`src/rtl/luna_pkg.sv`:
```
// Shared types and constants for the boot-time program loader.
// Holds the loader state encoding, frame sync byte and default ROM address width.
package luna_pkg;

  localparam int unsigned DEF_ADDR_W = 15;
  localparam logic [7:0]  SYNC_BYTE  = 8'hA5;

  typedef enum logic [2:0] {
    StIdle,
    StCntHi,
    StCntLo,
    StDataHi,
    StDataLo,
    StCheck,
    StDone,
    StErr
  } loader_state_e;

  // States in which an inter-byte stall is bounded by the idle timer.
  function automatic logic is_frame_state(loader_state_e s);
    return s inside {StCntHi, StCntLo, StDataHi, StDataLo, StCheck};
  endfunction

endpackage

```
`src/rtl/loader_timer.sv`:
```
// Idle-cycle counter for the loader: counts cycles without a byte transfer while
// enabled and flags expiry on the cycle the count would reach TIMEOUT.
module loader_timer #(
  parameter int unsigned TIMEOUT = 65535
) (
  input  logic clk,
  input  logic rst_n,
  input  logic enable,
  input  logic clear,
  output logic expire
);

  localparam int unsigned    CntW  = (TIMEOUT > 1) ? $clog2(TIMEOUT) : 1;
  localparam logic [CntW-1:0] Limit = CntW'(TIMEOUT - 1);

  logic [CntW-1:0] cnt_q, cnt_d;

  // A transfer in the limit cycle wins, so clear masks expiry.
  assign expire = enable && !clear && (cnt_q == Limit);

  always_comb begin
    cnt_d = cnt_q;
    if (clear || !enable || expire) begin
      cnt_d = '0;
    end else begin
      cnt_d = cnt_q + CntW'(1);
    end
  end

  always_ff @(posedge clk or negedge rst_n) begin
    if (!rst_n) begin
      cnt_q <= '0;
    end else begin
      cnt_q <= cnt_d;
    end
  end

endmodule

```
`src/rtl/prog_loader.sv`:
```
// Boot-time program loader: parses SYNC/count/data/checksum frames, writes 16-bit
// words to the instruction ROM and releases the CPU reset only after a good checksum.
module prog_loader
  import luna_pkg::*;
#(
  parameter int unsigned ADDR_W  = DEF_ADDR_W,
  parameter int unsigned TIMEOUT = 65535
) (
  input  logic              clk,
  input  logic              rst_n,
  input  logic [7:0]        rx_data,
  input  logic              rx_valid,
  output logic              rx_ready,
  output logic              rom_we,
  output logic [ADDR_W-1:0] rom_addr,
  output logic [15:0]       rom_wdata,
  output logic              cpu_rst,
  output logic              done,
  output logic              err
);

  localparam int unsigned MaxWords = 32'd1 << ADDR_W;

  loader_state_e state_q, state_d;

  logic [7:0]        sum_q;
  logic [7:0]        cnt_hi_q;
  logic [15:0]       n_q;
  logic [ADDR_W:0]   word_cnt_q;
  logic [ADDR_W-1:0] addr_q;
  logic [7:0]        hi_q;

  logic              rx_ready_q, rx_ready_d;
  logic              rom_we_q, rom_we_d;
  logic [ADDR_W-1:0] rom_addr_q, rom_addr_d;
  logic [15:0]       rom_wdata_q, rom_wdata_d;
  logic              cpu_rst_q, cpu_rst_d;
  logic              done_q, done_d;
  logic              err_q, err_d;

  logic        xfer;
  logic        sync_ok;
  logic        expire;
  logic [15:0] n_next;
  logic        last_word;

  assign xfer      = rx_valid & rx_ready_q;
  assign sync_ok   = xfer && (state_q == StIdle || state_q == StDone) && (rx_data == SYNC_BYTE);
  assign n_next    = {cnt_hi_q, rx_data};
  assign last_word = (32'(word_cnt_q) + 32'd1) == 32'(n_q);

  loader_timer #(
    .TIMEOUT (TIMEOUT)
  ) u_timer (
    .clk    (clk),
    .rst_n  (rst_n),
    .enable (is_frame_state(state_q)),
    .clear  (xfer),
    .expire (expire)
  );

  // State register
  always_ff @(posedge clk or negedge rst_n) begin
    if (!rst_n) begin
      state_q <= StIdle;
    end else begin
      state_q <= state_d;
    end
  end

  // Next-state logic
  always_comb begin
    state_d = state_q;
    unique case (state_q)
      StIdle, StDone: if (sync_ok) state_d = StCntHi;
      StCntHi:        if (xfer) state_d = StCntLo;
      StCntLo: begin
        if (xfer) begin
          if (32'(n_next) > MaxWords) begin
            state_d = StErr;
          end else if (n_next == 16'd0) begin
            state_d = StCheck;
          end else begin
            state_d = StDataHi;
          end
        end
      end
      StDataHi:       if (xfer) state_d = StDataLo;
      StDataLo:       if (xfer) state_d = last_word ? StCheck : StDataHi;
      StCheck:        if (xfer) state_d = (rx_data == sum_q) ? StDone : StErr;
      StErr:          state_d = StIdle;
      default:        state_d = StIdle;
    endcase
    if (expire) begin
      state_d = StErr;
    end
  end

  // Registered-output next values
  always_comb begin
    rx_ready_d  = 1'b1;
    rom_we_d    = 1'b0;
    rom_addr_d  = rom_addr_q;
    rom_wdata_d = rom_wdata_q;
    cpu_rst_d   = cpu_rst_q;
    done_d      = done_q;
    err_d       = err_q;
    if (xfer && state_q == StDataLo) begin
      rom_we_d    = 1'b1;
      rom_addr_d  = addr_q;
      rom_wdata_d = {hi_q, rx_data};
    end
    if (sync_ok) begin
      cpu_rst_d = 1'b1;
      done_d    = 1'b0;
      err_d     = 1'b0;
    end
    if (state_q == StCheck && state_d == StDone) begin
      cpu_rst_d = 1'b0;
      done_d    = 1'b1;
      err_d     = 1'b0;
    end
    if (state_d == StErr) begin
      cpu_rst_d = 1'b1;
      done_d    = 1'b0;
      err_d     = 1'b1;
    end
  end

  always_ff @(posedge clk or negedge rst_n) begin
    if (!rst_n) begin
      rx_ready_q  <= 1'b0;
      rom_we_q    <= 1'b0;
      rom_addr_q  <= '0;
      rom_wdata_q <= '0;
      cpu_rst_q   <= 1'b1;
      done_q      <= 1'b0;
      err_q       <= 1'b0;
    end else begin
      rx_ready_q  <= rx_ready_d;
      rom_we_q    <= rom_we_d;
      rom_addr_q  <= rom_addr_d;
      rom_wdata_q <= rom_wdata_d;
      cpu_rst_q   <= cpu_rst_d;
      done_q      <= done_d;
      err_q       <= err_d;
    end
  end

  // Checksum, count and word assembly; the ROM is written ahead of verification.
  always_ff @(posedge clk or negedge rst_n) begin
    if (!rst_n) begin
      sum_q      <= '0;
      cnt_hi_q   <= '0;
      n_q        <= '0;
      word_cnt_q <= '0;
      addr_q     <= '0;
      hi_q       <= '0;
    end else if (xfer) begin
      unique case (state_q)
        StIdle, StDone: begin
          if (rx_data == SYNC_BYTE) begin
            sum_q      <= '0;
            word_cnt_q <= '0;
            addr_q     <= '0;
          end
        end
        StCntHi: begin
          cnt_hi_q <= rx_data;
          sum_q    <= sum_q + rx_data;
        end
        StCntLo: begin
          n_q   <= n_next;
          sum_q <= sum_q + rx_data;
        end
        StDataHi: begin
          hi_q  <= rx_data;
          sum_q <= sum_q + rx_data;
        end
        StDataLo: begin
          sum_q      <= sum_q + rx_data;
          addr_q     <= addr_q + ADDR_W'(1);
          word_cnt_q <= word_cnt_q + (ADDR_W + 1)'(1);
        end
        default: ;
      endcase
    end
  end

  assign rx_ready  = rx_ready_q;
  assign rom_we    = rom_we_q;
  assign rom_addr  = rom_addr_q;
  assign rom_wdata = rom_wdata_q;
  assign cpu_rst   = cpu_rst_q;
  assign done      = done_q;
  assign err       = err_q;

endmodule

```
`config.mk`:
```
export PLATFORM = ihp-sg13g2
export DESIGN_NAME = prog_loader
export DESIGN_NICKNAME = d
export VERILOG_FILES = /design/src/rtl/luna_pkg.sv /design/src/rtl/loader_timer.sv /design/src/rtl/prog_loader.sv
export SDC_FILE = /design/constraint.sdc
export NUM_CORES = 1
export LEC_CHECK = 0
export BUFFER_PORTS_ARGS = -buffer_cell sg13g2_buf_2
export CAP_MARGIN = 10
export CELL_PAD_IN_SITES_DETAIL_PLACEMENT = 0
export CELL_PAD_IN_SITES_GLOBAL_PLACEMENT = 2
export CORE_AREA = 18 18 186 189
export DETAILED_ROUTE_END_ITERATION = 8
export DIE_AREA = 0 0 204 207
export PLACE_DENSITY = 0.77
export RECOVER_POWER = 100
export SETUP_SLACK_MARGIN = 0.02
export SLEW_MARGIN = 5
export SYNTH_ARGS = -nofsm -noshare
export SYNTH_HDL_FRONTEND = slang
export SYNTH_SLANG_ARGS = --single-unit
```
`constraint.sdc`:
```
create_clock -name clk -period 2.1 [get_ports clk]
set_input_delay 0.42 -clock clk [delete_from_list [all_inputs] [get_ports clk]]
set_output_delay 0.42 -clock clk [all_outputs]
set_load 0.02 [all_outputs]
```
`ihp-sg13g2_excerpts/config.mk`:
```
# Excerpt of ihp-sg13g2/config.mk
# A value set with ?= is a default, which the design's own settings replace.
export DONT_USE_CELLS += \
sg13g2_lgcp_1 \
sg13g2_sighold \
sg13g2_slgcp_1 \
sg13g2_dfrbp_2
export MIN_ROUTING_LAYER    ?= Metal2
export MAX_ROUTING_LAYER    ?= Metal5
```
`ihp-sg13g2_excerpts/tech.lef`:
```
# Excerpt of ihp-sg13g2/lef/sg13g2_tech.lef
LAYER Metal1
  TYPE ROUTING ;
  DIRECTION HORIZONTAL ;
  PITCH 0.42 ;
  WIDTH 0.16 ;
END Metal1
LAYER Metal2
  TYPE ROUTING ;
  DIRECTION VERTICAL ;
  PITCH 0.48 ;
  WIDTH 0.20 ;
END Metal2
LAYER Metal3
  TYPE ROUTING ;
  DIRECTION HORIZONTAL ;
  PITCH 0.42 ;
  WIDTH 0.20 ;
END Metal3
LAYER Metal4
  TYPE ROUTING ;
  DIRECTION VERTICAL ;
  PITCH 0.48 ;
  WIDTH 0.20 ;
END Metal4
LAYER Metal5
  TYPE ROUTING ;
  DIRECTION HORIZONTAL ;
  PITCH 0.42 ;
  WIDTH 0.20 ;
END Metal5
# Excerpt of ihp-sg13g2/lef/sg13g2_stdcell.lef
SITE CoreSite
  CLASS CORE ;
  SIZE 0.48 BY 3.78 ;
END CoreSite
```
`ihp-sg13g2_excerpts/setRC.tcl`:
```
# Excerpt of ihp-sg13g2/setRC.tcl
# kohm/um and pF/um, for estimates until the routed wires are extracted.
set_layer_rc -layer Metal2 -resistance 2.53519E-03 -capacitance 1.69121E-04
set_layer_rc -layer Metal3 -resistance 1.54329E-03 -capacitance 1.82832E-04
set_layer_rc -layer Metal4 -resistance 6.31424E-04 -capacitance 1.66454E-04
set_layer_rc -layer Metal5 -resistance 6.84051E-04 -capacitance 8.57431E-05
set_wire_rc -signal -resistance 2.07259E-03 -capacitance 1.73072E-04
set_wire_rc -clock -resistance 2.48603E-03 -capacitance 1.44812E-04
```
`ihp-sg13g2_excerpts/cells.lib`:
```
/* Parts of the Liberty data used for synthesis and timing (excerpt, values as in the source). It
   holds, for a selection of cell families, the type with the most instances after synthesis of the
   first run. It also covers part of the worst setup path after layout of the first run. Some of
   that path's arcs have their delay table, in full. Further tables are examples, with their first
   few index points only. Everything else is left out. */
/* ihp-sg13g2/lib/sg13g2_stdcell_typ_1p20V_25C.lib */
library (sg13g2_stdcell_typ_1p20V_25C) {
  delay_model : table_lookup;
  capacitive_load_unit (1,pf);
  leakage_power_unit : "1pW";
  time_unit : "1ns";
  voltage_unit : "1V";
  nom_temperature : 25;
  nom_voltage : 1.2;
  operating_conditions (sg13g2_stdcell_typ_1p20V_25C) {
    process : 1;
    temperature : 25;
    voltage : 1.2;
  }
  lu_table_template (TIMING_DELAY_7x7ds1) {
    variable_1 : input_net_transition;
    variable_2 : total_output_net_capacitance;
  }
  power_lut_template (passive_POWER_7x1ds1) {
    variable_1 : input_transition_time;
  }
  cell (sg13g2_buf_1) {
    area : 7.2576;
    pin (X) {
      direction : "output";
      function : "A";
      timing () {
        related_pin : "A";
        timing_sense : positive_unate;
        timing_type : combinational;
        cell_fall (TIMING_DELAY_7x7ds1) {
          index_1 ("0.0186, 0.0966, 0.174, 0.3294, 0.6408, 1.263, 2.5074");
          index_2 ("0.001, 0.0234, 0.039, 0.0648, 0.108, 0.18, 0.3");
          values ( \
            "0.0526983, 0.107891, 0.142774, 0.200168, 0.296146, 0.455843, 0.722237", \
            "0.0854813, 0.142136, 0.177085, 0.234525, 0.330515, 0.491617, 0.756459", \
            "0.105421, 0.163464, 0.198522, 0.256115, 0.352066, 0.511884, 0.778005", \
            "0.132725, 0.194589, 0.229552, 0.287209, 0.383192, 0.54323, 0.809102", \
            "0.16867, 0.237272, 0.27227, 0.32979, 0.425438, 0.585066, 0.851331", \
            "0.212305, 0.292907, 0.329177, 0.387075, 0.482603, 0.641712, 0.908017", \
            "0.262584, 0.362418, 0.402889, 0.463657, 0.559591, 0.719389, 0.985341" \
          );
        }
      }
    }
    pin (A) {
      direction : "input";
      capacitance : 0.00226339;
      rise_capacitance : 0.00229273;
      fall_capacitance : 0.00223405;
    }
  }
  cell (sg13g2_dfrbpq_1) {
    area : 48.9888;
    cell_leakage_power : 510.516;
    pin (Q) {
      direction : "output";
      function : "IQ";
    }
    pin (CLK) {
      direction : "input";
      capacitance : 0.00276968;
      rise_capacitance : 0.00296935;
      fall_capacitance : 0.00253673;
      internal_power () {
        rise_power (passive_POWER_7x1ds1) {
          index_1 ("0.0186, 0.0966, 0.174");
          values ( \
            "0.0110468, 0.0106605, 0.0106869" \
          );
        }
      }
    }
    pin (D) {
      direction : "input";
      capacitance : 0.00141962;
      rise_capacitance : 0.00140953;
      fall_capacitance : 0.00142972;
    }
    pin (RESET_B) {
      direction : "input";
      capacitance : 0.00508666;
      rise_capacitance : 0.00509659;
      fall_capacitance : 0.00507838;
    }
    ff (IQ,IQN) {
      clear : "RESET_B'";
      clocked_on : "CLK";
      next_state : "D";
    }
  }
  cell (sg13g2_mux2_1) {
    area : 18.144;
    cell_leakage_power : 246.339;
    pin (X) {
      direction : "output";
      function : "(!S*A0)+(S*A1)";
    }
    pin (A0) {
      direction : "input";
      capacitance : 0.00278055;
      rise_capacitance : 0.00282301;
      fall_capacitance : 0.00273808;
    }
    pin (A1) {
      direction : "input";
      capacitance : 0.00288461;
      rise_capacitance : 0.0029269;
      fall_capacitance : 0.00284232;
    }
    pin (S) {
      direction : "input";
      capacitance : 0.00505031;
      rise_capacitance : 0.00509659;
      fall_capacitance : 0.00500403;
    }
  }
  cell (sg13g2_nand4_1) {
    area : 10.8864;
    pin (Y) {
      direction : "output";
      function : "!(A*B*C*D)";
      timing () {
        related_pin : "C";
        timing_sense : negative_unate;
        timing_type : combinational;
        cell_fall (TIMING_DELAY_7x7ds1) {
          index_1 ("0.0186, 0.0966, 0.174, 0.3294, 0.6408, 1.263, 2.5074");
          index_2 ("0.001, 0.0234, 0.039, 0.0648, 0.108, 0.18, 0.3");
          values ( \
            "0.0791897, 0.257114, 0.379621, 0.581898, 0.920276, 1.48483, 2.42468", \
            "0.10484, 0.287102, 0.410026, 0.612881, 0.951772, 1.51633, 2.45636", \
            "0.122763, 0.31317, 0.436788, 0.639716, 0.978718, 1.5433, 2.48382", \
            "0.149237, 0.359991, 0.487556, 0.692292, 1.03187, 1.59691, 2.53813", \
            "0.184844, 0.43981, 0.57861, 0.793643, 1.13878, 1.70466, 2.64554", \
            "0.231357, 0.56474, 0.728882, 0.968928, 1.3381, 1.91894, 2.86522", \
            "0.305536, 0.750595, 0.96008, 1.24848, 1.67121, 2.30329, 3.28792" \
          );
        }
      }
    }
    pin (A) {
      direction : "input";
      capacitance : 0.00287103;
      rise_capacitance : 0.00290247;
      fall_capacitance : 0.00283958;
    }
    pin (B) {
      direction : "input";
      capacitance : 0.00301034;
      rise_capacitance : 0.00310698;
      fall_capacitance : 0.00291369;
    }
    pin (C) {
      direction : "input";
      capacitance : 0.00302907;
      rise_capacitance : 0.00313842;
      fall_capacitance : 0.00291972;
    }
    pin (D) {
      direction : "input";
      capacitance : 0.00299934;
      rise_capacitance : 0.00312127;
      fall_capacitance : 0.00287742;
    }
  }
  cell (sg13g2_nor2_1) {
    area : 7.2576;
    cell_leakage_power : 82.9235;
    pin (Y) {
      direction : "output";
      function : "!(A+B)";
    }
    pin (A) {
      direction : "input";
      capacitance : 0.00304068;
      rise_capacitance : 0.00301218;
      fall_capacitance : 0.00306918;
    }
    pin (B) {
      direction : "input";
      capacitance : 0.00291906;
      rise_capacitance : 0.00299277;
      fall_capacitance : 0.00284534;
    }
  }
  cell (sg13g2_o21ai_1) {
    area : 9.072;
    pin (Y) {
      direction : "output";
      function : "!((A1+A2)*B1)";
      timing () {
        related_pin : "A2";
        timing_sense : negative_unate;
        timing_type : combinational;
        cell_rise (TIMING_DELAY_7x7ds1) {
          index_1 ("0.0186, 0.0966, 0.174, 0.3294, 0.6408, 1.263, 2.5074");
          index_2 ("0.001, 0.0234, 0.039, 0.0648, 0.108, 0.18, 0.3");
          values ( \
            "0.0584838, 0.216364, 0.323736, 0.501108, 0.797254, 1.29094, 2.11355", \
            "0.0878974, 0.251992, 0.359716, 0.537206, 0.834034, 1.32767, 2.1505", \
            "0.108542, 0.286795, 0.394957, 0.572486, 0.869307, 1.3633, 2.186", \
            "0.138326, 0.351492, 0.466028, 0.646014, 0.942668, 1.43697, 2.25916", \
            "0.182284, 0.454787, 0.590403, 0.787454, 1.09313, 1.58775, 2.4096", \
            "0.246029, 0.602823, 0.773941, 1.01491, 1.36082, 1.8818, 2.7062", \
            "0.341258, 0.812032, 1.03885, 1.34698, 1.78162, 2.39048, 3.28783" \
          );
        }
      }
    }
    pin (A1) {
      direction : "input";
      capacitance : 0.00337155;
      rise_capacitance : 0.00346418;
      fall_capacitance : 0.00327892;
    }
    pin (A2) {
      direction : "input";
      capacitance : 0.0033406;
      rise_capacitance : 0.00352754;
      fall_capacitance : 0.00315366;
    }
    pin (B1) {
      direction : "input";
      capacitance : 0.00320963;
      rise_capacitance : 0.00329962;
      fall_capacitance : 0.00311964;
    }
  }
}
```
Use of the excerpt's cells after synthesis of the first run.
Cells by type: dfrbpq_1 (number 126, total area 6172.6 um^2); nor2_1 (number 60, total area 435.5 um^2); mux2_1 (number 57, total area 1034.2 um^2); o21ai_1 (number 46, total area 417.3 um^2); buf_1 (number 23, total area 166.9 um^2); nand4_1 (number 16, total area 174.2 um^2); types not in the excerpt (28) (number 305, total area 3234.7 um^2); all cells (number 633, total area 11635.4 um^2).

Worst setup path after layout of the first run, arc by arc. Extracted parasitics: loads include the wires, and delays are computed at the effective capacitance, not at the whole load.

Path type: input to register. Arrival at the input port: 0.4200 ns.

Arc by arc: buf_1 (timing arc A->X, transitions fall->fall, input wire delay 0.0000 ns, input slew 0.0001 ns, fanout 5, load capacitance 0.0240 pF, cell delay 0.1009 ns, output arrival 0.5210 ns); nor4_1 (timing arc A->Y, transitions fall->rise, input wire delay 0.0006 ns, input slew 0.0805 ns, fanout 3, load capacitance 0.0192 pF, cell delay 0.3532 ns, output arrival 0.8747 ns); a21oi_1 (timing arc A1->Y, transitions rise->fall, input wire delay 0.0005 ns, input slew 0.3666 ns, fanout 1, load capacitance 0.0042 pF, cell delay 0.1396 ns, output arrival 1.0149 ns); o21ai_1 (timing arc A2->Y, transitions fall->rise, input wire delay 0.0000 ns, input slew 0.0986 ns, fanout 2, load capacitance 0.0175 pF, cell delay 0.2095 ns, output arrival 1.2244 ns); and2_1 (timing arc B->X, transitions rise->rise, input wire delay 0.0005 ns, input slew 0.2042 ns, fanout 5, load capacitance 0.0236 pF, cell delay 0.2005 ns, output arrival 1.4253 ns); nand4_1 (timing arc C->Y, transitions rise->fall, input wire delay 0.0004 ns, input slew 0.1056 ns, fanout 4, load capacitance 0.0179 pF, cell delay 0.2452 ns, output arrival 1.6709 ns); buf_1 (timing arc A->X, transitions fall->fall, input wire delay 0.0002 ns, input slew 0.2274 ns, fanout 3, load capacitance 0.0141 pF, cell delay 0.1495 ns, output arrival 1.8206 ns); nor2_1 (timing arc B->Y, transitions fall->rise, input wire delay 0.0001 ns, input slew 0.0567 ns, fanout 1, load capacitance 0.0064 pF, cell delay 0.0801 ns, output arrival 1.9008 ns); xnor2_1 (timing arc B->Y, transitions rise->rise, input wire delay 0.0001 ns, input slew 0.0746 ns, fanout 1, load capacitance 0.0038 pF, cell delay 0.0996 ns, output arrival 2.0004 ns); nor2_1 (timing arc B->Y, transitions rise->fall, input wire delay 0.0000 ns, input slew 0.0687 ns, fanout 1, load capacitance 0.0033 pF, cell delay 0.0424 ns, output arrival 2.0429 ns).

Arrival: 2.0429 ns. Required time: 2.3452 ns. Slack: 0.3022 ns.

==> results of run 1 <==
-- layout make-up --
cell class / count / area, sq um
fillers: 1645 / 14900
flip-flops and latches: 126 / 6170
multi-input cells: 443 / 4890
clock buffers: 49 / 1500
repair buffers: 117 / 865
inverters: 20 / 109
clock inverters: 2 / 10.9
tie cells: 1 / 7.26
-- registers in the layout, indices dropped and copies added (netlist names) --
register,cells
state_q,3
word_cnt_q,16
hi_q,8
cpu_rst,1
err,1
rom_addr,15
sum_q,8
rx_ready,1
rom_wdata,16
n_q,16
cnt_hi_q,8
done,1
rom_we,1
addr_q,15
u_timer.cnt_q,16
-- through the flow --
stage	instances	hold slack, ns	total power [mW]	cell area [sq um]
after floorplan	633	0.273	5.18	11600
after global placement	707	0.279	5.57	12200
after detailed placement	707	0.281	5.61	12200
after CTS	758	0.285	8.78	13700
after global routing	758	0.291	9.08	13600
final	758	0.285	8.68	13600
-- placed cells by master (no fill, tap or decap) --
cell type,count
or4_1,2
nor2b_1,6
or3_1,6
buf_1,108
inv_1,22
dfrbpq_1,126
o21ai_1,46
nand2_1,40
tiehi,1
and4_1,3
nor2_1,60
nor4_2,1
buf_2,9
nand4_1,16
a22oi_1,9
a21o_1,14
nand3b_1,1
nand2_2,1
and3_1,2
and2_1,14
nor4_1,10
or2_1,9
a221oi_1,6
nand2b_1,16
xnor2_1,37
a21oi_1,17
buf_16,16
nand3_1,23
xor2_1,20
mux2_1,57
nor3_1,26
nor3_2,1
buf_8,33
-- cells by family after synthesis --
group,count (synthesis),synth area share
AO/OA/AOI/OAI,92,0.0803
other,1,0.000624
flip-flops,126,0.531
buffers and inverters,63,0.0468
AND/OR/NAND/NOR,237,0.182
XOR/XNOR,57,0.0711
multiplexers,57,0.0889
-- power breakdown --
group | switching [mW] | internal, mW
logic | 0.668 | 0.590
clock network | 0.896 | 2.26
registers | 0.280 | 3.99
total | 1.84 | 6.84
-- tightest hold or removal path: stages (launching register included) --
cell and delay [ns]:
dfrbpq_1 0.18, nand2_1 0.04, o21ai_1 0.04
-- worst max-delay path by stage --
stage                     slack (ns)           from         end
after global routing            0.07     rx_data[4]   addr_q[7]
final                           0.30     rx_data[4]   addr_q[7]
after CTS                       0.32  word_cnt_q[2]  state_q[1]
after floorplan                 0.44     rx_data[1]  addr_q[14]
after detailed placement        0.09     rx_data[4]   addr_q[5]
after global placement          0.16     rx_data[4]   addr_q[7]
-- per-layer routing --
| layer | vias to the layer above | wire, um | part of all wire |
|---|---|---|---|
| Metal1 | 2549 | - | - |
| Metal2 | 2206 | 11400 | 0.54 |
| Metal3 | 63 | 9520 | 0.45 |
| Metal4 | 2 | 362 | 0.017 |
| Metal5 | - | 7 | 0.00033 |
==> impl_metrics.prom, run 1 <==
# TYPE chip_impl_metric gauge
chip_impl_info{name="synth_top_cells_by_area",value="dfrbpq_1 53%, mux2_1 8.9%, xnor2_1 4.6%"} 1
chip_impl_info{name="setup.worst_path.start_class",value="primary input"} 1
chip_impl_metric{name="num-nets-final",unit=""} 769
chip_impl_metric{name="rows",unit=""} 45
chip_impl_metric{name="drt_pre_antenna_iters",unit=""} 4
chip_impl_metric{name="max_buffers_root_to_sink",unit=""} 3
chip_impl_metric{name="timing.final.ws_setup",unit="ns"} 0.302
chip_impl_metric{name="die_height",unit="um"} 207
chip_impl_metric{name="cts_hold_buffers",unit=""} 0
chip_impl_metric{name="final_layout_size_suffix_gt1_frac",unit=""} 0.0805
chip_impl_metric{name="timing.max_cap.violations",unit=""} 0
chip_impl_metric{name="antenna-diode-count",unit=""} 0
chip_impl_metric{name="coreArea",unit="sq um"} 28500
chip_impl_metric{name="finalSetupTns",unit="ns"} 0
chip_impl_metric{name="track_usage",unit=""} 0.0710
chip_impl_metric{name="netlist_area_pre_place",unit="sq um"} 11600
chip_impl_info{name="critPathCaptureType",value="flip-flop"} 1
chip_impl_info{name="cts_tree",value="built"} 1
chip_impl_info{name="timing.hold.worst.start",value="rom_addr[8]"} 1
chip_impl_metric{name="routed_wl",unit="um"} 21300
chip_impl_metric{name="power.ir.vdd_worst",unit="uV"} 20200
chip_impl_metric{name="synthesis.nets",unit=""} 644
chip_impl_metric{name="critical-path-max-stage-delay",unit="ns"} 0.35
chip_impl_info{name="whs_endpoint",value="rom_addr[8]"} 1
chip_impl_metric{name="area_share_of_the_largest_cell_type_after_synthesis",unit=""} 0.531
chip_impl_metric{name="finalWeightedCongestion",unit=""} 0.509
chip_impl_metric{name="place.detailed.hpwl",unit="um"} 16000
chip_impl_metric{name="p_per_area",unit="nW/um^2"} 640
chip_impl_metric{name="dr.first_iter.drc_count",unit=""} 257
chip_impl_metric{name="num_io_pins",unit=""} 47
chip_impl_metric{name="initial_core_util",unit=""} 0.408
chip_impl_metric{name="critical_path_buf_inv_count",unit=""} 2
chip_impl_metric{name="num_tap_cells",unit=""} 0
chip_impl_metric{name="clock_latency",unit="ns"} 0.37
chip_impl_metric{name="hold-path-cell-count",unit=""} 2
chip_impl_metric{name="register_area_share_after_synthesis",unit=""} 0.531
chip_impl_metric{name="cp.depth",unit=""} 10
chip_impl_metric{name="mean_syn_cell_area",unit="sq um"} 18.4
chip_impl_info{name="failed_checks",value="max-fanout violations"} 1
chip_impl_metric{name="preCtsSetupSlack",unit="ns"} 0.0905
chip_impl_metric{name="grt_start_max_net_pins",unit=""} 17
chip_impl_metric{name="clkSlewWorstSetupHoldPaths",unit="ns"} 0.02
chip_impl_metric{name="layout_min_cycle_time",unit="ns"} 1.80
chip_impl_metric{name="die_width",unit="um"} 204
chip_impl_info{name="biggest_area_consumer_among_synthesized_cells",value="dfrbpq_1"} 1
chip_impl_metric{name="final.setup_skew",unit="ns"} 0.0151
chip_impl_metric{name="drc_errors",unit=""} 0
chip_impl_metric{name="setup.reg_to_reg.worst_slack",unit="ns"} 0.34
chip_impl_metric{name="finalHoldViolCount",unit=""} 0
chip_impl_metric{name="leakagePower",unit="nW"} 1010
chip_impl_metric{name="worst_tran_pin_value",unit="ns"} 0.367
chip_impl_metric{name="worst_ep_required_time",unit="ns"} 2.35
chip_impl_metric{name="max_freq",unit="MHz"} 556
chip_impl_metric{name="global_route.usage.metal4",unit=""} 0.000323
chip_impl_metric{name="syn_to_final_growth",unit="%"} 16.6
chip_impl_info{name="clockRootBuffer",value="buf_8"} 1
chip_impl_info{name="globalRoute.busiestLayer",value="Metal2"} 1
chip_impl_info{name="rr_endpoint",value="state_q[1]"} 1
chip_impl_metric{name="maxSlewHeadroom",unit=""} 0.854
chip_impl_info{name="synth_top_cells_by_count",value="126 x dfrbpq_1, 60 x nor2_1, 57 x mux2_1"} 1
chip_impl_metric{name="grt_antenna_before_repair",unit=""} 0
chip_impl_metric{name="grt_first_pass_wirelength",unit="um"} 34600
chip_impl_metric{name="cts-resized-gates",unit=""} 0
chip_impl_info{name="worstPathCellList",value="buf_1 -> nor4_1 -> a21oi_1 -> o21ai_1 -> and2_1 -> nand4_1 -> buf_1 -> nor2_1 -> xnor2_1 -> nor2_1"} 1
chip_impl_metric{name="grt_use_metal3",unit=""} 0.113
chip_impl_metric{name="synthesized_netlist_cell_count",unit=""} 633
chip_impl_metric{name="die_area",unit="sq um"} 42200
chip_impl_info{name="rsz0062_at_grt",value="no"} 1
chip_impl_metric{name="cp_max_fo",unit=""} 5
chip_impl_info{name="critical_path.top_delay_family",value="simple AND/OR/NAND/NOR gates"} 1
chip_impl_metric{name="number_of_global_route_vias_before_repair",unit=""} 5236
chip_impl_metric{name="cp.arrival",unit="ns"} 2.04
chip_impl_info{name="reg2reg_launch_point",value="word_cnt_q[2]"} 1
chip_impl_info{name="synth.most_common_cell",value="dfrbpq_1"} 1
chip_impl_info{name="hold_class",value="flip-flop to flip-flop"} 1
chip_impl_metric{name="number_of_cells_traversed_by_the_worst_register_to_register_path",unit=""} 8
chip_impl_metric{name="post_cts_setup_inserts",unit=""} 0
chip_impl_metric{name="fanout_violations",unit=""} 1
chip_impl_metric{name="postSynthRegisterBits",unit=""} 126
chip_impl_info{name="crit_type",value="primary input to flip-flop"} 1
chip_impl_metric{name="globalRoutemetal2Util",unit=""} 0.178
chip_impl_metric{name="setup_viol_count_final",unit=""} 0
chip_impl_metric{name="number_of_buffers_created_by_cts",unit=""} 49
chip_impl_metric{name="yosys_warnings",unit=""} 1
chip_impl_metric{name="grt.overflow.total",unit=""} 0
chip_impl_info{name="status",value="complete, but fails checks"} 1
chip_impl_metric{name="synth.lib_cells_used.distinct",unit=""} 34
chip_impl_metric{name="timing_max_transition_violations_final",unit=""} 0
chip_impl_info{name="dominant_register_cell_in_the_synthesized_netlist",value="dfrbpq_1"} 1
chip_impl_metric{name="cts.htree.levels",unit=""} 5
chip_impl_metric{name="final_min_period_over_clock_period",unit=""} 0.856
chip_impl_metric{name="vias",unit=""} 4820
chip_impl_metric{name="quantity_of_i_o_buffers_inserted_on_ports",unit=""} 46
chip_impl_metric{name="post_drt_via_cell_ratio",unit=""} 6.36
chip_impl_info{name="critPathSlowestCell",value="nor4_1"} 1
chip_impl_metric{name="utilization",unit=""} 0.476
chip_impl_metric{name="postRouteAntennaNets",unit=""} 0
chip_impl_metric{name="post_drt_wl_per_cell",unit="um"} 28.1
chip_impl_metric{name="numClockSinks",unit=""} 126
(Power assumes the default switching activity.)
==> run 2, diff against run 1 <==
==> constraint.sdc (replaced) <==
create_clock -name clk -period 2 [get_ports clk]
set_input_delay 0.4 -clock clk [delete_from_list [all_inputs] [get_ports clk]]
set_output_delay 0.4 -clock clk [all_outputs]
set_load 0.02 [all_outputs]
==> impl_metrics.prom, run 2 (synthesis gave the netlist of run 1 again) <==
# TYPE chip_impl_metric gauge
chip_impl_info{name="status",value="complete, but fails checks"} 1
chip_impl_info{name="failed_checks",value="max-fanout violations"} 1
chip_impl_metric{name="num_tap_cells",unit=""} 0
chip_impl_metric{name="fanout_violations",unit=""} 1
chip_impl_metric{name="number_of_global_route_vias_before_repair",unit=""} 5139
chip_impl_metric{name="leakagePower",unit="nW"} 1010
chip_impl_metric{name="worst_ep_required_time",unit="ns"} 2.24
chip_impl_metric{name="post_drt_via_cell_ratio",unit=""} 6.33
chip_impl_metric{name="post_drt_wl_per_cell",unit="um"} 27.8
chip_impl_metric{name="drt-metal2-wl",unit="um"} 11600
chip_impl_metric{name="final.setup_skew",unit="ns"} 0.0143
chip_impl_metric{name="grt.overflow.total",unit=""} 0
chip_impl_metric{name="power.ir.vdd_worst",unit="uV"} 6800
chip_impl_metric{name="num-nets-final",unit=""} 771
chip_impl_metric{name="layout_min_cycle_time",unit="ns"} 1.83
chip_impl_info{name="rr_endpoint",value="state_q[1]"} 1
chip_impl_metric{name="final_cell_count_no_fill",unit=""} 760
chip_impl_info{name="rsz0062_at_grt",value="no"} 1
chip_impl_metric{name="quantity_of_i_o_buffers_inserted_on_ports",unit=""} 46
chip_impl_metric{name="vias",unit=""} 4810
chip_impl_info{name="critPathSlowestCell",value="nand4_1"} 1
chip_impl_info{name="crit_type",value="flip-flop to flip-flop"} 1
chip_impl_metric{name="setup_viol_count_final",unit=""} 0
chip_impl_metric{name="grt_start_max_net_pins",unit=""} 17
chip_impl_metric{name="die_area",unit="sq um"} 42200
chip_impl_metric{name="place.detailed.hpwl",unit="um"} 15600
chip_impl_metric{name="finalSetupTns",unit="ns"} 0
chip_impl_metric{name="hold-path-cell-count",unit=""} 2
chip_impl_metric{name="postRouteAntennaNets",unit=""} 0
chip_impl_metric{name="post-place-cells",unit=""} 709
chip_impl_metric{name="grt_antenna_before_repair",unit=""} 0
chip_impl_metric{name="cp.arrival",unit="ns"} 2.07
chip_impl_metric{name="syn_to_final_growth",unit="%"} 16.7
chip_impl_metric{name="clkSlewWorstSetupHoldPaths",unit="ns"} 0.02
chip_impl_metric{name="maxSlewHeadroom",unit=""} 0.845
chip_impl_metric{name="timing.max_cap.violations",unit=""} 0
chip_impl_metric{name="drt_pre_antenna_iters",unit=""} 4
chip_impl_metric{name="cts-resized-gates",unit=""} 0
chip_impl_info{name="cts_tree",value="built"} 1
chip_impl_metric{name="number_of_buffers_created_by_cts",unit=""} 49
chip_impl_metric{name="rows",unit=""} 45
chip_impl_metric{name="routed_wl",unit="um"} 21100
chip_impl_metric{name="numClockSinks",unit=""} 126
chip_impl_info{name="whs_endpoint",value="rom_addr[11]"} 1
chip_impl_metric{name="metal3WireLength",unit="um"} 9360
chip_impl_metric{name="grt_first_pass_wirelength",unit="um"} 34200
chip_impl_metric{name="setup.reg_to_reg.worst_slack",unit="ns"} 0.17
chip_impl_metric{name="die_width",unit="um"} 204
chip_impl_metric{name="final_min_period_over_clock_period",unit=""} 0.914
chip_impl_metric{name="finalHoldViolCount",unit=""} 0
chip_impl_metric{name="cts_hold_buffers",unit=""} 0
chip_impl_metric{name="antenna-diode-count",unit=""} 0
chip_impl_metric{name="drc_errors",unit=""} 0
chip_impl_metric{name="critical-path-max-stage-delay",unit="ns"} 0.28
chip_impl_metric{name="p_per_area",unit="nW/um^2"} 672
chip_impl_metric{name="cp_max_fo",unit=""} 6
chip_impl_metric{name="max_buffers_root_to_sink",unit=""} 3
chip_impl_metric{name="track_usage",unit=""} 0.0700
chip_impl_info{name="critical_path.most_common_cell",value="nand4_1"} 1
chip_impl_metric{name="dr.first_iter.drc_count",unit=""} 179
chip_impl_info{name="setup.worst_path.start_class",value="flip-flop"} 1
chip_impl_metric{name="number_of_cells_traversed_by_the_worst_register_to_register_path",unit=""} 8
chip_impl_metric{name="final_layout_size_suffix_gt1_frac",unit=""} 0.0816
chip_impl_info{name="hold_class",value="flip-flop to flip-flop"} 1
chip_impl_info{name="reg2reg_launch_point",value="word_cnt_q[2]"} 1
chip_impl_info{name="clockRootBuffer",value="buf_8"} 1
chip_impl_metric{name="timing_max_transition_violations_final",unit=""} 0
chip_impl_metric{name="num_io_pins",unit=""} 47
chip_impl_metric{name="cts.htree.levels",unit=""} 5
chip_impl_metric{name="initial_core_util",unit=""} 0.408
chip_impl_metric{name="detailroute.wirelength.metal4",unit="um"} 225
chip_impl_info{name="critPathCaptureType",value="flip-flop"} 1
chip_impl_metric{name="finalWeightedCongestion",unit=""} 0.510
chip_impl_metric{name="die_height",unit="um"} 207
chip_impl_info{name="timing.hold.worst.start",value="rom_addr[11]"} 1
chip_impl_metric{name="clock_latency",unit="ns"} 0.37
chip_impl_metric{name="worst_tran_pin_value",unit="ns"} 0.388
chip_impl_metric{name="max_freq",unit="MHz"} 547
chip_impl_metric{name="coreArea",unit="sq um"} 28500
chip_impl_metric{name="post_cts_setup_inserts",unit=""} 0
chip_impl_info{name="mostFrequentLayoutCell",value="dfrbpq_1"} 1
chip_impl_info{name="worstPathCellList",value="nand4_1 -> buf_1 -> nor4_2 -> and2_1 -> nand2_1 -> o21ai_1 -> nand4_1 -> a21o_1"} 1
chip_impl_info{name="most-common-layout-cells",value="126 x dfrbpq_1, 110 x buf_1, 60 x nor2_1"} 1
run 2: per-stage QoR:
stage	setup slack (ns)	power (mW)	hold WS (ns)	area, sq um	util
detailed placement	0.00993	5.88	0.281	12200	0.427
global placement	0.0407	5.85	0.279	12200	0.427
floorplan	0.361	5.44	0.273	11600	-
global route	0.0268	9.51	0.267	13600	0.477
CTS	0.132	9.22	0.265	13700	0.481
finish	0.172	9.13	0.283	13600	0.477
run 2: worst max-delay path by stage:
stage / from / end / slack, ns
after floorplan: rx_data[1] / addr_q[14] / 0.36
after global placement: rx_data[4] / addr_q[5] / 0.04
after detailed placement: rx_data[4] / addr_q[5] / 0.01
after CTS: word_cnt_q[2] / state_q[1] / 0.13
after global routing: word_cnt_q[2] / state_q[1] / 0.03
final: word_cnt_q[2] / state_q[1] / 0.17
run 2: critical path: cells and delay by family, from the launching register on:
family,cells,cell delay (ns)
compound gates,2,0.28
buf+inv,1,0.15
flops,1,0.24
simple gates,5,1.05
run 2: metal layers:
metal	track usage	vias to the layer above	share of wire
Metal4	0	0	0.011
Metal2	0.176	2223	0.55
Metal3	0.111	53	0.44
Metal1	-	2534	-
Metal5	0	-	0
run 2: where the power goes:
part | internal [mW] | total [mW] | switching [mW]
Combinational | 0.619 | 1.32 | 0.706
Sequential | 4.19 | 4.49 | 0.300
Clock | 2.37 | 3.31 | 0.943
Total | 7.18 | 9.13 | 1.95
run 2: cell type report:
cell class / instances / area, sq um
clock inverters: 2 / 10.9
multi-input cells: 443 / 4900
flip-flops and latches: 126 / 6170
repair buffers: 119 / 880
fillers: 1655 / 14900
clock buffers: 49 / 1500
inverters: 20 / 109
tie cells: 1 / 7.26
==> run 3, diff against run 2 <==
--- a/config.mk
+++ b/config.mk
@@ -12,6 +12,7 @@
 export CORE_AREA = 18 18 186 189
 export DETAILED_ROUTE_END_ITERATION = 8
 export DIE_AREA = 0 0 204 207
+export GPL_TIMING_DRIVEN = 0
 export PLACE_DENSITY = 0.77
 export RECOVER_POWER = 100
 export SETUP_SLACK_MARGIN = 0.02
==> impl_metrics.prom, run 3 (synthesis gave the netlist of run 1 again) <==
# TYPE chip_impl_metric gauge
chip_impl_info{name="status",value="complete, but fails checks"} 1
chip_impl_info{name="failed_checks",value="max-fanout violations"} 1
chip_impl_metric{name="drt_pre_antenna_iters",unit=""} 4
chip_impl_metric{name="die_width",unit="um"} 204
chip_impl_metric{name="post_drt_wl_per_cell",unit="um"} 28.9
chip_impl_metric{name="sequential_cell_area",unit="sq um"} 6170
chip_impl_info{name="mostFrequentLayoutCell",value="dfrbpq_1"} 1
chip_impl_metric{name="number_of_cells_traversed_by_the_worst_register_to_register_path",unit=""} 12
chip_impl_metric{name="layout_min_cycle_time",unit="ns"} 1.85
chip_impl_metric{name="post_drt_via_cell_ratio",unit=""} 6.34
chip_impl_info{name="setup.worst_path.start_class",value="flip-flop"} 1
chip_impl_metric{name="grt_antenna_before_repair",unit=""} 0
chip_impl_info{name="endpoint",value="state_q[1]"} 1
chip_impl_metric{name="max_freq",unit="MHz"} 541
chip_impl_metric{name="maxSlewHeadroom",unit=""} 0.836
chip_impl_metric{name="timing.final.ws_setup",unit="ns"} 0.150
chip_impl_metric{name="final_min_period_over_clock_period",unit=""} 0.925
chip_impl_info{name="critPathCaptureType",value="flip-flop"} 1
chip_impl_metric{name="multiInputGateArea",unit="sq um"} 4930
chip_impl_info{name="critical_path.most_common_cell",value="nand4_1"} 1
chip_impl_info{name="clockRootBuffer",value="buf_8"} 1
chip_impl_metric{name="preCtsSetupSlack",unit="ns"} -0.575
chip_impl_metric{name="syn_to_final_growth",unit="%"} 19.1
chip_impl_metric{name="vias",unit=""} 4918
chip_impl_metric{name="cp_max_fo",unit=""} 8
chip_impl_metric{name="dr.first_iter.drc_count",unit=""} 240
chip_impl_metric{name="coreArea",unit="sq um"} 28500
chip_impl_metric{name="final.setup_skew",unit="ns"} 0.00602
chip_impl_metric{name="rows",unit=""} 45
chip_impl_metric{name="setup_viol_count_final",unit=""} 0
chip_impl_metric{name="number_of_global_route_vias_before_repair",unit=""} 5240
chip_impl_metric{name="fanout_violations",unit=""} 1
chip_impl_metric{name="num-nets-final",unit=""} 787
chip_impl_metric{name="track_usage",unit=""} 0.0736
chip_impl_metric{name="grt_first_pass_wirelength",unit="um"} 35400
chip_impl_metric{name="timing.max_cap.violations",unit=""} 0
chip_impl_metric{name="cts_hold_buffers",unit=""} 0
chip_impl_info{name="critical_path_source",value="word_cnt_q[1]"} 1
chip_impl_metric{name="cts.htree.levels",unit=""} 5
chip_impl_metric{name="max_buffers_root_to_sink",unit=""} 3
chip_impl_metric{name="antenna-diode-count",unit=""} 0
chip_impl_metric{name="grt_start_max_net_pins",unit=""} 17
chip_impl_metric{name="finalWeightedCongestion",unit=""} 0.510
chip_impl_metric{name="place.detailed.hpwl",unit="um"} 16600
chip_impl_metric{name="setup.reg_to_reg.worst_slack",unit="ns"} 0.15
chip_impl_metric{name="num_io_pins",unit=""} 47
chip_impl_info{name="critPathSlowestCell",value="dfrbpq_1"} 1
chip_impl_metric{name="worst_ep_required_time",unit="ns"} 2.25
chip_impl_metric{name="worst_tran_pin_value",unit="ns"} 0.411
chip_impl_metric{name="postRouteAntennaNets",unit=""} 0
chip_impl_metric{name="clkSlewWorstSetupHoldPaths",unit="ns"} 0.03
chip_impl_metric{name="quantity_of_i_o_buffers_inserted_on_ports",unit=""} 39
chip_impl_metric{name="numClockSinks",unit=""} 126
chip_impl_metric{name="critical-path-max-stage-delay",unit="ns"} 0.21
chip_impl_info{name="worstPathCellList",value="buf_16 -> buf_2 -> nand4_1 -> buf_4 -> buf_2 -> nor3_2 -> nand4_1 -> o21ai_1 -> and4_1 -> nand4_1 -> buf_1 -> a21o_1"} 1
chip_impl_metric{name="initial_core_util",unit=""} 0.408
chip_impl_metric{name="filler_cell_count",unit=""} 1619
chip_impl_metric{name="timing_max_transition_violations_final",unit=""} 0
chip_impl_info{name="rr_endpoint",value="state_q[1]"} 1
chip_impl_metric{name="power.ir.vdd_worst",unit="uV"} 15000
chip_impl_metric{name="hold-path-cell-count",unit=""} 2
chip_impl_metric{name="p_per_area",unit="nW/um^2"} 663
chip_impl_info{name="cts_tree",value="built"} 1
chip_impl_metric{name="clock_latency",unit="ns"} 0.37
chip_impl_info{name="reg2reg_launch_point",value="word_cnt_q[1]"} 1
chip_impl_metric{name="routed_wl",unit="um"} 22400
chip_impl_metric{name="grt.overflow.total",unit=""} 0
chip_impl_metric{name="finalSetupTns",unit="ns"} 0
chip_impl_metric{name="final_layout_size_suffix_gt1_frac",unit=""} 0.113
chip_impl_info{name="hold_class",value="primary input to flip-flop"} 1
chip_impl_info{name="crit_type",value="flip-flop to flip-flop"} 1
chip_impl_metric{name="leakagePower",unit="nW"} 1010
chip_impl_metric{name="cp.arrival",unit="ns"} 2.10
chip_impl_info{name="rsz0062_at_grt",value="no"} 1
chip_impl_metric{name="utilization",unit=""} 0.486
chip_impl_metric{name="die_area",unit="sq um"} 42200
chip_impl_metric{name="finalHoldViolCount",unit=""} 0
chip_impl_metric{name="number_of_buffers_created_by_cts",unit=""} 49
chip_impl_metric{name="die_height",unit="um"} 207
chip_impl_metric{name="drc_errors",unit=""} 0
chip_impl_info{name="most-common-layout-cells",value="126 x dfrbpq_1, 107 x buf_1, 59 x nor2_1"} 1
chip_impl_metric{name="num_tap_cells",unit=""} 0
## run 3: critical path: cells and delay by family, from the launching register on
kind | cells | cell delay [ns]
flops | 1 | 0.21
compound gates | 2 | 0.25
simple gates | 5 | 0.72
buf+inv | 5 | 0.56
## run 3: cell type report
type,count,share of cell area
multi-input cells,443,0.356
clock inverters,2,0.000786
plain buffers,43,0.0302
tie cells,1,0.000524
repair buffers,92,0.0504
flip-flops and latches,126,0.445
clock buffers,49,0.109
inverters,20,0.00799
## run 3: metrics by stage
step                      power, mW  area [sq um]  cells  hold WS (ns)
final                          9.19         13900    776         0.241
after global routing           9.56         13900    776         0.221
after floorplan                5.44         11600    633         0.273
after CTS                      9.26         13900    774         0.218
after detailed placement       5.91         12300    720         0.277
after global placement         5.84         12000    672         0.275
## run 3: power breakdown
| group | total (mW) | internal, mW | switching [mW] |
|---|---|---|---|
| clock | 3.32 | 2.37 | 0.955 |
| sequential | 4.45 | 4.19 | 0.264 |
| combinational | 1.41 | 0.663 | 0.746 |
## run 3: repair_timing
| item | CTS | global route |
|---|---|---|
| setup endpoints to repair | 17 | 20 |
| resized for setup | 6 | 12 |
| endpoints found under the hold margin | 0 | 0 |
| setup buffers | 3 | 2 |
| pin swaps | 2 | 4 |
## run 3: how the worst min path moves through the flow
stage / slack [ns] / to / startpoint
2_1_floorplan: 0.27 / n_q[14] / cnt_hi_q[6]
3_3_place_gp: 0.28 / rom_wdata[6] / rom_wdata[6]
3_5_place_dp: 0.28 / rom_wdata[6] / rom_wdata[6]
4_1_cts: 0.22 / n_q[3] / rx_data[3]
5_1_grt: 0.22 / n_q[4] / rx_data[4]
6_report: 0.24 / n_q[3] / rx_data[3]
## run 3: metal layers
metal / track usage / wire length (um)
Metal4: 0.000754 / 495
Metal5: 0 / 0
Metal2: 0.184 / 11900
Metal3: 0.118 / 10100
